**src/rtl/btn_pkg.sv**
```systemverilog
// Shared types and helpers for the push-button debouncer and its synchronizer.
package btn_pkg;

  typedef enum logic [1:0] {
    IDLE         = 2'd0,
    WAIT_PRESS   = 2'd1,
    PRESSED      = 2'd2,
    WAIT_RELEASE = 2'd3
  } btn_state_t;

  function automatic int cnt_width(input int a, input int b);
    return $clog2((a > b) ? a : b);
  endfunction

endpackage

```
**src/rtl/sync_2ff.sv**
```systemverilog
// Two-flop synchronizer for bringing a single asynchronous input into the clk domain.
module sync_2ff (
  input  logic clk,
  input  logic rst_n,
  input  logic d,
  output logic q
);

  logic s1_q;
  logic s2_q;

  always_ff @(posedge clk or negedge rst_n) begin
    if (!rst_n) begin
      s1_q <= 1'b0;
      s2_q <= 1'b0;
    end else begin
      s1_q <= d;
      s2_q <= s1_q;
    end
  end

  assign q = s2_q;

endmodule

```
**src/rtl/btn_debounce.sv**
```systemverilog
// Push-button debouncer: clean pressed level plus one-cycle press, release and
// auto-repeat pulses, all from one shared counter and registered outputs.
module btn_debounce
  import btn_pkg::*;
#(
  parameter int STABLE_CYCLES = 1_000_000,
  parameter int HOLD_CYCLES   = 50_000_000
) (
  input  logic clk,
  input  logic rst_n,
  input  logic btn_in,
  output logic level,
  output logic rise,
  output logic fall,
  output logic hold
);

  localparam int CNT_W = cnt_width(STABLE_CYCLES, HOLD_CYCLES);
  localparam logic [CNT_W-1:0] STABLE_LAST = CNT_W'(STABLE_CYCLES - 1);
  localparam logic [CNT_W-1:0] HOLD_LAST   = CNT_W'(HOLD_CYCLES - 1);

  logic             btnSync;
  btn_state_t       state_q;
  logic [CNT_W-1:0] cnt_q;
  logic             level_q;
  logic             rise_q;
  logic             fall_q;
  logic             hold_q;

  sync_2ff u_sync (
    .clk   (clk),
    .rst_n (rst_n),
    .d     (btn_in),
    .q     (btnSync)
  );

  // The counter is reloaded on every state change so each debounce window
  // and each hold period starts counting from zero.
  always_ff @(posedge clk or negedge rst_n) begin
    if (!rst_n) begin
      state_q <= IDLE;
      cnt_q   <= '0;
      level_q <= 1'b0;
      rise_q  <= 1'b0;
      fall_q  <= 1'b0;
      hold_q  <= 1'b0;
    end else begin
      rise_q <= 1'b0;
      fall_q <= 1'b0;
      hold_q <= 1'b0;
      case (state_q)
        IDLE: begin
          if (btnSync) begin
            state_q <= WAIT_PRESS;
            cnt_q   <= '0;
          end
        end
        WAIT_PRESS: begin
          if (!btnSync) begin
            state_q <= IDLE;
            cnt_q   <= '0;
          end else if (cnt_q == STABLE_LAST) begin
            state_q <= PRESSED;
            level_q <= 1'b1;
            rise_q  <= 1'b1;
            cnt_q   <= '0;
          end else begin
            cnt_q <= cnt_q + CNT_W'(1);
          end
        end
        PRESSED: begin
          if (!btnSync) begin
            state_q <= WAIT_RELEASE;
            cnt_q   <= '0;
          end else if (cnt_q == HOLD_LAST) begin
            hold_q <= 1'b1;
            cnt_q  <= '0;
          end else begin
            cnt_q <= cnt_q + CNT_W'(1);
          end
        end
        WAIT_RELEASE: begin
          // A release glitch drops back to PRESSED with a fresh hold period.
          if (btnSync) begin
            state_q <= PRESSED;
            cnt_q   <= '0;
          end else if (cnt_q == STABLE_LAST) begin
            state_q <= IDLE;
            level_q <= 1'b0;
            fall_q  <= 1'b1;
            cnt_q   <= '0;
          end else begin
            cnt_q <= cnt_q + CNT_W'(1);
          end
        end
        default: begin
          state_q <= IDLE;
          cnt_q   <= '0;
        end
      endcase
    end
  end

  assign level = level_q;
  assign rise  = rise_q;
  assign fall  = fall_q;
  assign hold  = hold_q;

endmodule

```
**config.mk**
```make
export PLATFORM = ihp-sg13g2
export DESIGN_NAME = btn_debounce
export DESIGN_NICKNAME = d
export VERILOG_FILES = /design/src/rtl/btn_pkg.sv /design/src/rtl/sync_2ff.sv /design/src/rtl/btn_debounce.sv
export SDC_FILE = /design/constraint.sdc
export NUM_CORES = 1
export LEC_CHECK = 0
export BUFFER_PORTS_ARGS = -buffer_cell sg13g2_buf_2
export CAP_MARGIN = 20
export CORE_MARGIN = 22
export CORE_UTILIZATION = 54
export DETAILED_ROUTE_END_ITERATION = 8
export PLACE_DENSITY_LB_ADDON = 0.05
export SYNTH_ARGS = -nofsm -noshare
export SYNTH_HDL_FRONTEND = slang
export SYNTH_SLANG_ARGS = --single-unit
```
**constraint.sdc**
```tcl
create_clock -name clk -period 1.85 [get_ports clk]
set_input_delay 0.0925 -clock clk [delete_from_list [all_inputs] [get_ports clk]]
set_output_delay 0.0925 -clock clk [all_outputs]
set_load 0.01 [all_outputs]
```
Yosys cells after proc, flatten, opt, wreduce, memory -nomap -nowiden. Index checks and enable logic that the tools add are counted.

Bits in registers: 34. Input port bits: 3. Output and inout port bits: 4. Logic and storage cells: 53.

$add $sub $neg: 1. Equal/unequal tests: 13. Multiplexer cells: 27. Reduce and logical (&&, ||, !) cells: 4.

Operators with widths (count): $mux 26 (6); $pmux 26 s4 (1); $add 26x1->26 const B (1); $eq 26x20->1 const B (1); $eq 26x26->1 const B (1); $mux 1 (12); $mux 2 (6); $ne 2x2->1 const B (4); $pmux 2 s4 (1); $reduce_and 5->1 (1); $eq 2x2->1 const B (2); $ne 2x1->1 const B (2); $reduce_and 4->1 (1); $ne 3x2->1 const B (1); $ne 3x3->1 const B (1); $eq 2x1->1 const B (1); $logic_not 2->1 (1); $pmux 1 s2 (1); $reduce_bool 2->1 (1).

Depth between registers and ports, before layout. Gate-level depths: netlist of the first run.

Depth after elaboration: 4. Depth in mapped cells: 6.

Cells and area by module. Synthesis of the first run repeated with hierarchy kept, for this count alone.

Cell total of the unflattened synthesis: 178. Area total of the unflattened synthesis: 3099.0 um^2.

By module, submodules not included: btn_debounce (instances 1, cells an instance 176, area each 3001.0 um^2, sequential area each 1567.6 um^2); sync_2ff (instances 1, cells an instance 2, area each 98.0 um^2, sequential area each 98.0 um^2).

Least setup slack after synthesis of the first run. No wires, ideal clock.

Path kind: reg-to-reg. From: register cnt_q[3]. To: register cnt_q[20]. Library setup time: 121 ps. Data arrival time: 1162 ps. Data required time: 1729 ps. Slack: 567 ps. Stages on the path, launching flop included: 7. Path buffers: 1. Cell sequence: dfrbpq_1 -> nand4_1 -> nor4_2 -> buf_8 -> nand4_1 -> xor2_1 -> nor2_2.

Cells in the longest elaborated chain, start to end: 4. Elaborated cells on any way between the ends: 9.

RTL lines: from (decl) (RTL line btn_debounce.sv:24) `logic [CNT_W-1:0] cnt_q;`; from (signal assigned) (RTL line btn_debounce.sv:68) `cnt_q <= cnt_q + CNT_W'(1);`; from (signal assigned) (RTL line btn_debounce.sv:79) `cnt_q <= cnt_q + CNT_W'(1);`; from (signal assigned) (RTL line btn_debounce.sv:93) `cnt_q <= cnt_q + CNT_W'(1);`; $add 26x1->26, or another cell as far along (RTL line btn_debounce.sv:68, btn_debounce.sv:79, btn_debounce.sv:93); $mux 26 (on tied branches) (RTL line btn_debounce.sv:62, btn_debounce.sv:87, btn_debounce.sv:75); $mux 26 (on tied branches) (RTL line btn_debounce.sv:84, btn_debounce.sv:59, btn_debounce.sv:72); $pmux 26 s4 (*) (RTL line btn_debounce.sv:51) `case (state_q)`.

Every way passes the cells marked *; elsewhere a longest branch is shown, timed or not. A chain may end at the register's enable or synchronous reset.

Worst setup path in the final report of the first run.
From: register cnt_q[3]. To: register cnt_q[21].

The elaborated chain is that of the path after synthesis.

==> results of run 1 <==
## sequential cells by signal, indices dropped and copies added, names as in the netlist
name         flops
cnt_q           26
fall             1
hold             1
rise             1
state_q          2
u_sync.s1_q      1
level            1
u_sync.q         1
## area by class of cell
class                           instances  area [um^2]  area share [%]
Sequential cell                        34         1670            48.8
Multi-Input combinational cell        133         1390            40.8
Timing Repair Buffer                   19          160            4.68
Clock buffer                            9          131            3.83
Clock inverter                          6         32.7           0.957
Inverter                                6         32.7           0.957
## per-stage QoR
step                util [%]  hold WS [ps]  instances  cell area, um^2  total power (uW)
floorplan                  -           125        176             3140              1030
global placement        59.4           183        191             3230              1050
detailed placement      59.4           188        191             3230              1050
CTS                     62.7          73.3        207             3410              1410
global route            62.7          61.8        207             3410              1440
finish                  62.7          74.3        207             3410              1400
## power by group
group	switching [uW]	internal [uW]
Clock	175	188
Sequential	5.75	997
Combinational	27.1	11.6
## worst paths after layout
check,end,start,slack [ps],cells after the start
hold / removal,cnt_q[14],rst_n,70,1
setup reg to reg,cnt_q[21],cnt_q[3],310,7
max in group asynchronous,fall,rst_n,1250,3
min in group clk,u_sync.q,u_sync.s1_q,210,0
setup / recovery,cnt_q[21],cnt_q[3],310,7
hold reg to reg,u_sync.q,u_sync.s1_q,210,0
## layout by cell type, fill, tap and decap left out, types with 3 or more instances in the layout
cell type | netlist | routed
inv_1 | 6 | 12
o21ai_1 | 7 | 7
nand3_1 | 6 | 6
nand2_1 | 12 | 12
nor4_1 | 3 | 3
nor2_1 | 26 | 26
buf_4 | 1 | 9
nor3_1 | 5 | 5
nor2_2 | 4 | 4
nand2b_1 | 3 | 3
xor2_1 | 16 | 16
or4_1 | 3 | 3
buf_1 | 1 | 11
dfrbpq_1 | 34 | 34
a21oi_1 | 4 | 4
and2_1 | 5 | 5
buf_2 | 0 | 7
xnor2_1 | 9 | 9
nand4_1 | 14 | 14
## cells by family (layout without fill, tap and decap cells)
group | count (synthesis) | count (layout) | share of synthesized area (%)
buffers and inverters | 9 | 40 | 2.49
AO/OA/AOI/OAI | 14 | 14 | 4.40
XOR/XNOR | 25 | 25 | 11.6
AND/OR/NAND/NOR | 94 | 94 | 28.4
flip-flops | 34 | 34 | 53.1
## per-layer routing
| metal | vias up | track usage, % |
|---|---|---|
| Metal1 | 695 | - |
| Metal2 | 623 | 13.9 |
| Metal3 | 24 | 7.38 |
| Metal4 | 0 | 0 |
| Metal5 | - | 0 |
==> impl_metrics.env, run 1 <==
export IMPL_synthCells=176
export IMPL_max_stage_delay_ps=330
export IMPL_cp_common_cell="nand4_1"
export IMPL_setup_viol_count_final=0
export IMPL_synth_seq_area_share_pct=53.1
export IMPL_max_freq_mhz=648
export IMPL_rsz0062_at_grt="false"
export IMPL_tap_cells=0
export IMPL_synth_seq_cells=34
export IMPL_critPathSlowestCell="nor4_2"
export IMPL_fin_crit_sh_pct=83.4
export IMPL_grt_start_max_net_pins=9
export IMPL_numPortBuffers=6
export IMPL_cts_resized=0
export IMPL_grt_overflow_total=0
export IMPL_cts_tree="done"
export IMPL_path_cells="nand4_1 > nor4_2 > buf_2 > buf_1 > nand4_1 > xor2_1 > nor2_2"
export IMPL_insertion_delay_ps=220
export IMPL_fin_nets=206
export IMPL_postCtsSetupBuffers=0
export IMPL_clkSlewWorstSetupHoldPaths_ps=40
export IMPL_status="finished clean"
export IMPL_critPathKind="reg2reg"
export IMPL_synthTopCellsByArea="dfrbpq_1, xor2_1, nor2_1"
export IMPL_area_growth_pct=8.85
export IMPL_antenna_found_initial=0
export IMPL_avgViaCountPerCell=6.48
export IMPL_first_pass_iters=4
export IMPL_holdBufCountCts=1
export IMPL_final_layout_size_suffix_gt1_share_pct=10.6
export IMPL_peakVddDrop_v=0.00282
export IMPL_synth_warnings=1
export IMPL_row_count=19
export IMPL_antenna_left=0
export IMPL_dr_wl_metal3_um=2030
export IMPL_routedWlPerCell_um=23.2
export IMPL_synth_flop_cell="dfrbpq_1"
export IMPL_fillerInstances=291
export IMPL_wl_um=4810
export IMPL_initial_core_util_pct=57.6
export IMPL_ys_top_cells_by_count="dfrbpq_1, nor2_1, xor2_1, nand4_1, nand2_1"
export IMPL_syn_area_um2=3140
export IMPL_syn_avg_cell_area_um2=17.8
export IMPL_wl_metal4_um=99
export IMPL_p_leak_uw=0.138
export IMPL_cts_root_buf="buf_4"
export IMPL_maxSlewViolCount=0
export IMPL_fp_dieW_um=120
export IMPL_crit_family="simple AND/OR/NAND/NOR gates"
export IMPL_dieArea_um2=14400
export IMPL_gp_congestion=0.475
export IMPL_io_pins=7
export IMPL_synth_cell_types=29
export IMPL_antenna_cells=0
export IMPL_route_detailed_drc=0
export IMPL_first_global_vias=1325
export IMPL_endpoint_kind="flop"
export IMPL_hpwlAfterDp_um=3680
export IMPL_post_place_ws_ps=317
export IMPL_drtIter0Drc=130
export IMPL_grt_pass1_wl_um=7990
export IMPL_powerDensity_nw_per_um2=412
export IMPL_maxUsedRoutingLayer="Metal4"
export IMPL_fin_ws_ps=307
export IMPL_groute_usage_overall_pct=5.11
export IMPL_synth_top_area_share_pct=53.1
export IMPL_period_minus_slack_ps=1540
export IMPL_crit_fanout=7
export IMPL_yosys_area_top_type="dfrbpq_1"
export IMPL_relSlewSlack_pct=81.7
export IMPL_setup_tns_ps=0
export IMPL_cts_max_level=3
export IMPL_cts_sinks=34
export IMPL_die_h_um=120
export IMPL_worst_setup_path_start_kind="flop"
export IMPL_synth_most_common_cell="dfrbpq_1"
export IMPL_drv_fanout=0
export IMPL_cts_buffers=9
export IMPL_syn_nets=179
export IMPL_worst_ep_required_time_ps=1950
export IMPL_maxCapViolCount=0
export IMPL_metal2_length_um=2670
export IMPL_hold_viol=0
export IMPL_tightest_slew_ps=459
export IMPL_min_delay_path_class="in2async"
export IMPL_critical_path_buf_inv_count=2
export IMPL_coreArea_um2=5450
export IMPL_clk_path_buf_depth=2
export IMPL_cp_arrival_ps=1640
export IMPL_vias=1342
export IMPL_fin_skew_ps=7.05
(Power assumes the default switching activity.)
==> run 2, diff against run 1 <==
--- a/config.mk
+++ b/config.mk
@@ -5,6 +5,7 @@
 export SDC_FILE = /design/constraint.sdc
 export NUM_CORES = 1
 export LEC_CHECK = 0
+export ABC_AREA = 1
 export BUFFER_PORTS_ARGS = -buffer_cell sg13g2_buf_2
 export CAP_MARGIN = 20
 export CORE_MARGIN = 22
==> constraint.sdc (replaced) <==
create_clock -name clk -period 1.4 [get_ports clk]
set_input_delay 0.07 -clock clk [delete_from_list [all_inputs] [get_ports clk]]
set_output_delay 0.07 -clock clk [all_outputs]
set_load 0.01 [all_outputs]
==> impl_metrics.env, run 2 <==
export IMPL_worst_setup_path_start_kind="flop"
export IMPL_cts_max_level=3
export IMPL_maxSlewViolCount=0
export IMPL_path_cells="nand3_1 > buf_4 > nor3_2 > buf_1 > nand3_1 > nand2_1 > nand3_1 > buf_1 > o21ai_1 > a21oi_1"
export IMPL_fin_crit_sh_pct=95.4
export IMPL_area_growth_pct=11.5
export IMPL_synth_flop_cell="dfrbpq_1"
export IMPL_yosys_area_top_type="dfrbpq_1"
export IMPL_syn_area_um2=3050
export IMPL_min_delay_path_class="in2async"
export IMPL_fin_nets=240
export IMPL_fp_dieW_um=119
export IMPL_row_count=19
export IMPL_status="finished clean"
export IMPL_vias=1435
export IMPL_hold_viol=0
export IMPL_fin_ws_ps=64.6
export IMPL_clk_path_buf_depth=2
export IMPL_routedWlPerCell_um=19.9
export IMPL_fin_cells=241
export IMPL_dieArea_um2=14200
export IMPL_fin_skew_ps=5.06
export IMPL_gr_usage_metal3_pct=8.17
export IMPL_drtIter0Drc=55
export IMPL_grt_use_metal2_pct=12.2
export IMPL_endpoint_kind="flop"
export IMPL_critPathSlowestCell="dfrbpq_1"
export IMPL_synth_compound_area_share_pct=3.75
export IMPL_wl_um=4790
export IMPL_syn_nets=207
export IMPL_clkSlewWorstSetupHoldPaths_ps=40
export IMPL_peakVddDrop_v=0.00378
export IMPL_syn_avg_cell_area_um2=15.0
export IMPL_synthTopCellsByArea="dfrbpq_1, nor2_1, inv_1"
export IMPL_synthXorXnorAreaFrac_pct=0.476
export IMPL_io_pins=7
export IMPL_maxCapViolCount=0
export IMPL_critPathKind="reg2reg"
export IMPL_post_place_ws_ps=92.8
export IMPL_first_global_vias=1381
export IMPL_synthMuxAreaShare_pct=0
export IMPL_mostFrequentLayoutCells="inv_1, dfrbpq_1, nor2_1, nand2_1, nor3_1"
export IMPL_critical_path_buf_inv_count=3
export IMPL_tightest_slew_ps=214
export IMPL_cts_tree="done"
export IMPL_synth_top_area_share_pct=54.6
export IMPL_route_detailed_drc=0
export IMPL_reg_top3="cnt_q x26, state_q x2"
export IMPL_insertion_delay_ps=220
export IMPL_synth_most_common_cell="inv_1"
export IMPL_avgViaCountPerCell=5.95
export IMPL_cp_common_cell="nand3_1"
export IMPL_synth_seq_cells=34
export IMPL_grt_overflow_total=0
export IMPL_cts_sinks=34
export IMPL_tap_cells=0
export IMPL_die_h_um=119
export IMPL_relSlewSlack_pct=91.5
export IMPL_numPortBuffers=6
export IMPL_period_minus_slack_ps=1340
export IMPL_grtUsagemetal4_pct=0
export IMPL_grt_busiest_layer="Metal2"
export IMPL_p_leak_uw=0.135
export IMPL_synth_cell_types=22
export IMPL_max_stage_delay_ps=200
export IMPL_ys_top_cells_by_count="inv_1, dfrbpq_1, nor2_1, nand2_1, nor3_1"
export IMPL_layout_commonest_cell="inv_1"
export IMPL_synth_comb_area_leader="simple AND/OR/NAND/NOR gates"
export IMPL_antenna_left=0
export IMPL_cts_root_buf="buf_4"
export IMPL_grt_start_max_net_pins=9
export IMPL_synthCells=204
export IMPL_max_freq_mhz=749
export IMPL_synth_simple_area_share_pct=33.7
export IMPL_crit_fanout=5
export IMPL_synth_seq_area_share_pct=54.6
export IMPL_grt_pass1_wl_um=7610
export IMPL_first_pass_iters=4
export IMPL_final_layout_size_suffix_gt1_share_pct=11.6
export IMPL_post_place_cells=219
export IMPL_synth_warnings=1
export IMPL_drv_fanout=0
export IMPL_largest_register="cnt_q"
export IMPL_antenna_found_initial=0
export IMPL_gp_congestion=0.470
export IMPL_worst_ep_required_time_ps=1510
export IMPL_coreArea_um2=5380
export IMPL_antenna_cells=0
export IMPL_hpwlAfterDp_um=3720
export IMPL_crit_family="simple AND/OR/NAND/NOR gates"
export IMPL_p_total_uw=1850
export IMPL_initial_core_util_pct=56.7
export IMPL_setup_viol_count_final=0
export IMPL_largest_register_ffs=26
export IMPL_cts_buffers=9
export IMPL_groute_usage_overall_pct=4.96
export IMPL_powerDensity_nw_per_um2=545
export IMPL_cp_arrival_ps=1440
-- run 2: logic make-up after synthesis --
family          Yosys count
simple gates            116
flops                    34
xor+xnor                  1
buf+inv                  41
compound gates           12
-- run 2: report_power, final --
group | total (uW) | internal [uW] | switching (uW)
clock network | 474 | 248 | 227
logic | 55.4 | 16.3 | 39.1
registers | 1320 | 1320 | 4.47
total | 1850 | 1580 | 270
-- run 2: worst paths after layout --
| check | start | endpoint | slack [ps] | cells past startpoint |
|---|---|---|---|---|
| max | cnt_q[1] | cnt_q[25] | 60 | 10 |
| min | rst_n | cnt_q[10] | 40 | 1 |
| max reg2reg | cnt_q[1] | cnt_q[25] | 60 | 10 |
| min reg2reg | u_sync.s1_q | u_sync.q | 200 | 0 |
| max in group asynchronous | rst_n | hold | 850 | 3 |
| min in group clk | u_sync.s1_q | u_sync.q | 200 | 0 |
-- run 2: what timing repair did --
| item | 4_1_cts | 5_1_grt |
|---|---|---|
| hold buffers | 1 | 0 |
| setup buffers | 0 | 6 |
| resized for setup | 0 | 1 |
| hold endpoints to repair | 1 | 0 |
| endpoints found under the setup margin | 0 | 5 |
-- run 2: routing by layer --
| layer | vias to the layer above | wire length, um |
|---|---|---|
| Metal1 | 754 | - |
| Metal2 | 650 | 2410 |
| Metal4 | 0 | 143 |
| Metal3 | 31 | 2230 |
| Metal5 | - | 0 |
-- run 2: final cells by class --
cell class,count,area [um^2]
fillers,290,1980
flip-flops and latches,34,1670
multi-input cells,129,1160
inverters,40,220
repair buffers,23,194
clock buffers,9,131
clock inverters,6,32.7
-- run 2: through the flow --
stage / instance area (um^2) / utilization, % / setup TNS, ps / hold slack [ps]
6_report: 3400 / 63.3 / 0 / 42.1
5_1_grt: 3400 / 63.3 / -150 / 26.8
4_1_cts: 3350 / 62.2 / 0 / 37.5
3_5_place_dp: 3170 / 58.9 / 0 / 162
3_3_place_gp: 3170 / 58.9 / 0 / 162
2_1_floorplan: 3050 / - / 0 / 102
-- run 2: worst register-to-register path, stage by stage, from the launching register on --
cell and delay, ps:
dfrbpq_1 200, nand3_1 100, buf_4 100, nor3_2 140, buf_1 120, nand3_1 120
nand2_1 70, nand3_1 110, buf_1 150, o21ai_1 60, a21oi_1 50
==> run 3, diff against run 2 <==
==> constraint.sdc (replaced) <==
create_clock -name clk -period 1.4 [get_ports clk]
set_input_delay 0.21 -clock clk [delete_from_list [all_inputs] [get_ports clk]]
set_output_delay 0.21 -clock clk [all_outputs]
set_load 0.01 [all_outputs]
==> impl_metrics.env, run 3 (synthesized netlist as in run 2, its figures left out) <==
export IMPL_numPortBuffers=6
export IMPL_worst_setup_path_start_kind="flop"
export IMPL_final_layout_size_suffix_gt1_share_pct=14.6
export IMPL_status="finished clean"
export IMPL_grt_overflow_total=0
export IMPL_largest_register_ffs=26
export IMPL_max_stage_delay_ps=210
export IMPL_cts_root_buf="buf_4"
export IMPL_fin_skew_ps=5.56
export IMPL_max_freq_mhz=744
export IMPL_post_route_util_pct=64.2
export IMPL_crit_fanout=4
export IMPL_maxCapViolCount=0
export IMPL_insertion_delay_ps=220
export IMPL_cts_buffers=9
export IMPL_coreArea_um2=5380
export IMPL_mostFrequentLayoutCells="inv_1, dfrbpq_1, nor2_1, nor3_1, nand2_1"
export IMPL_relSlewSlack_pct=90.4
export IMPL_fin_crit_sh_pct=96.0
export IMPL_vias=1465
export IMPL_endpoint_kind="flop"
export IMPL_cp_arrival_ps=1440
export IMPL_critPathSlowestCell="dfrbpq_1"
export IMPL_grt_pass1_wl_um=8000
export IMPL_first_pass_iters=4
export IMPL_peakVddDrop_v=0.00588
export IMPL_die_h_um=119
export IMPL_powerDensity_nw_per_um2=537
export IMPL_tap_cells=0
export IMPL_initial_core_util_pct=56.7
export IMPL_route_detailed_drc=0
export IMPL_critPathKind="reg2reg"
export IMPL_gp_congestion=0.469
export IMPL_area_growth_pct=13.3
export IMPL_tightest_slew_ps=240
export IMPL_grt_start_max_net_pins=9
export IMPL_first_global_vias=1373
export IMPL_worst_hold_slack_ps=76.4
export IMPL_drv_fanout=0
export IMPL_hpwlAfterDp_um=3860
export IMPL_wl_um=5040
export IMPL_clkSlewWorstSetupHoldPaths_ps=40
export IMPL_min_delay_path_class="in2reg"
export IMPL_path_cells="nand3_1 > buf_4 > nor3_2 > nand4_1 > nor3_2 > nand3_1 > buf_1 > nand2_1 > a21oi_1"
export IMPL_hold_viol=0
export IMPL_cts_max_level=3
export IMPL_antenna_left=0
export IMPL_antenna_found_initial=0
export IMPL_worst_ep_required_time_ps=1500
export IMPL_drtIter0Drc=40
export IMPL_antenna_cells=0
export IMPL_avgViaCountPerCell=5.93
export IMPL_clk_path_buf_depth=2
export IMPL_p_leak_uw=0.131
export IMPL_layout_commonest_cell="inv_1"
export IMPL_maxSlewViolCount=0
export IMPL_fin_nets=246
export IMPL_io_pins=7
export IMPL_cts_sinks=34
export IMPL_setup_viol_count_final=0
export IMPL_period_minus_slack_ps=1340
export IMPL_largest_register="cnt_q"
export IMPL_row_count=19
export IMPL_dieArea_um2=14200
export IMPL_holdBufCountCts=0
export IMPL_fp_dieW_um=119
export IMPL_reg_top3="cnt_q x26, state_q x2"
export IMPL_cts_tree="done"
export IMPL_routedWlPerCell_um=20.4
export IMPL_groute_usage_overall_pct=5.15
[run 3: cell types whose count changed in the layout (fill, tap and decap cells not counted), sizes merged]
cell	before	now
buf	31	38
dlygate4sd3	1	0
[run 3: layout make-up]
cell class | instances | area, um^2
inverters | 40 | 220
clock buffers | 9 | 131
flip-flops and latches | 34 | 1670
multi-input cells | 129 | 1170
fillers | 289 | 1920
clock inverters | 6 | 32.7
repair buffers | 29 | 234
[run 3: routing by layer]
metal	up-vias	share of wire, %	GRT usage (%)	wire length [um]
Metal1	767	-	-	-
Metal2	664	50	12.8	2540
Metal3	34	47	8.30	2350
Metal4	0	3.0	0.0675	151
Metal5	-	0	0	0
[run 3: metrics by stage]
step	std cells	total power [uW]	setup WS, ps	area [um^2]	setup TNS (ps)
2_1_floorplan	204	1370	260	3050	0
3_3_place_gp	219	1390	89.2	3170	0
3_5_place_dp	219	1400	32.1	3170	0
4_1_cts	234	1870	5.40	3330	0
5_1_grt	247	1910	-16.6	3450	-31.3
6_report	247	1850	55.8	3450	0
[run 3: worst max-delay path: cells and delay by family, from the launching register on]
family                 cells  cell delay, ps
AO/OA/AOI/OAI              1              30
buffers and inverters      2             190
AND/OR/NAND/NOR            6             780
flip-flops                 1             210
[run 3: final timing paths]
kind,from,depth (start not counted),end,slack [ps]
min in group asynchronous,rst_n,1,cnt_q[12],230
max in group asynchronous,rst_n,3,cnt_q[4],810
min,btn_in,1,u_sync.s1_q,80
max reg2reg,cnt_q[1],9,cnt_q[21],60
min reg2reg,u_sync.s1_q,0,u_sync.q,200
max,cnt_q[1],9,cnt_q[21],60
[run 3: power breakdown]
group / total (uW) / switching (uW) / internal (uW)
combinational: 56.6 / 40.6 / 16.0
clock: 472 / 225 / 248
sequential: 1320 / 4.42 / 1320
total: 1850 / 270 / 1580
[run 3: repair_timing]
item / CTS / global route
resized for setup: 0 / 7
setup buffers: 0 / 13
setup endpoints to repair: 0 / 11
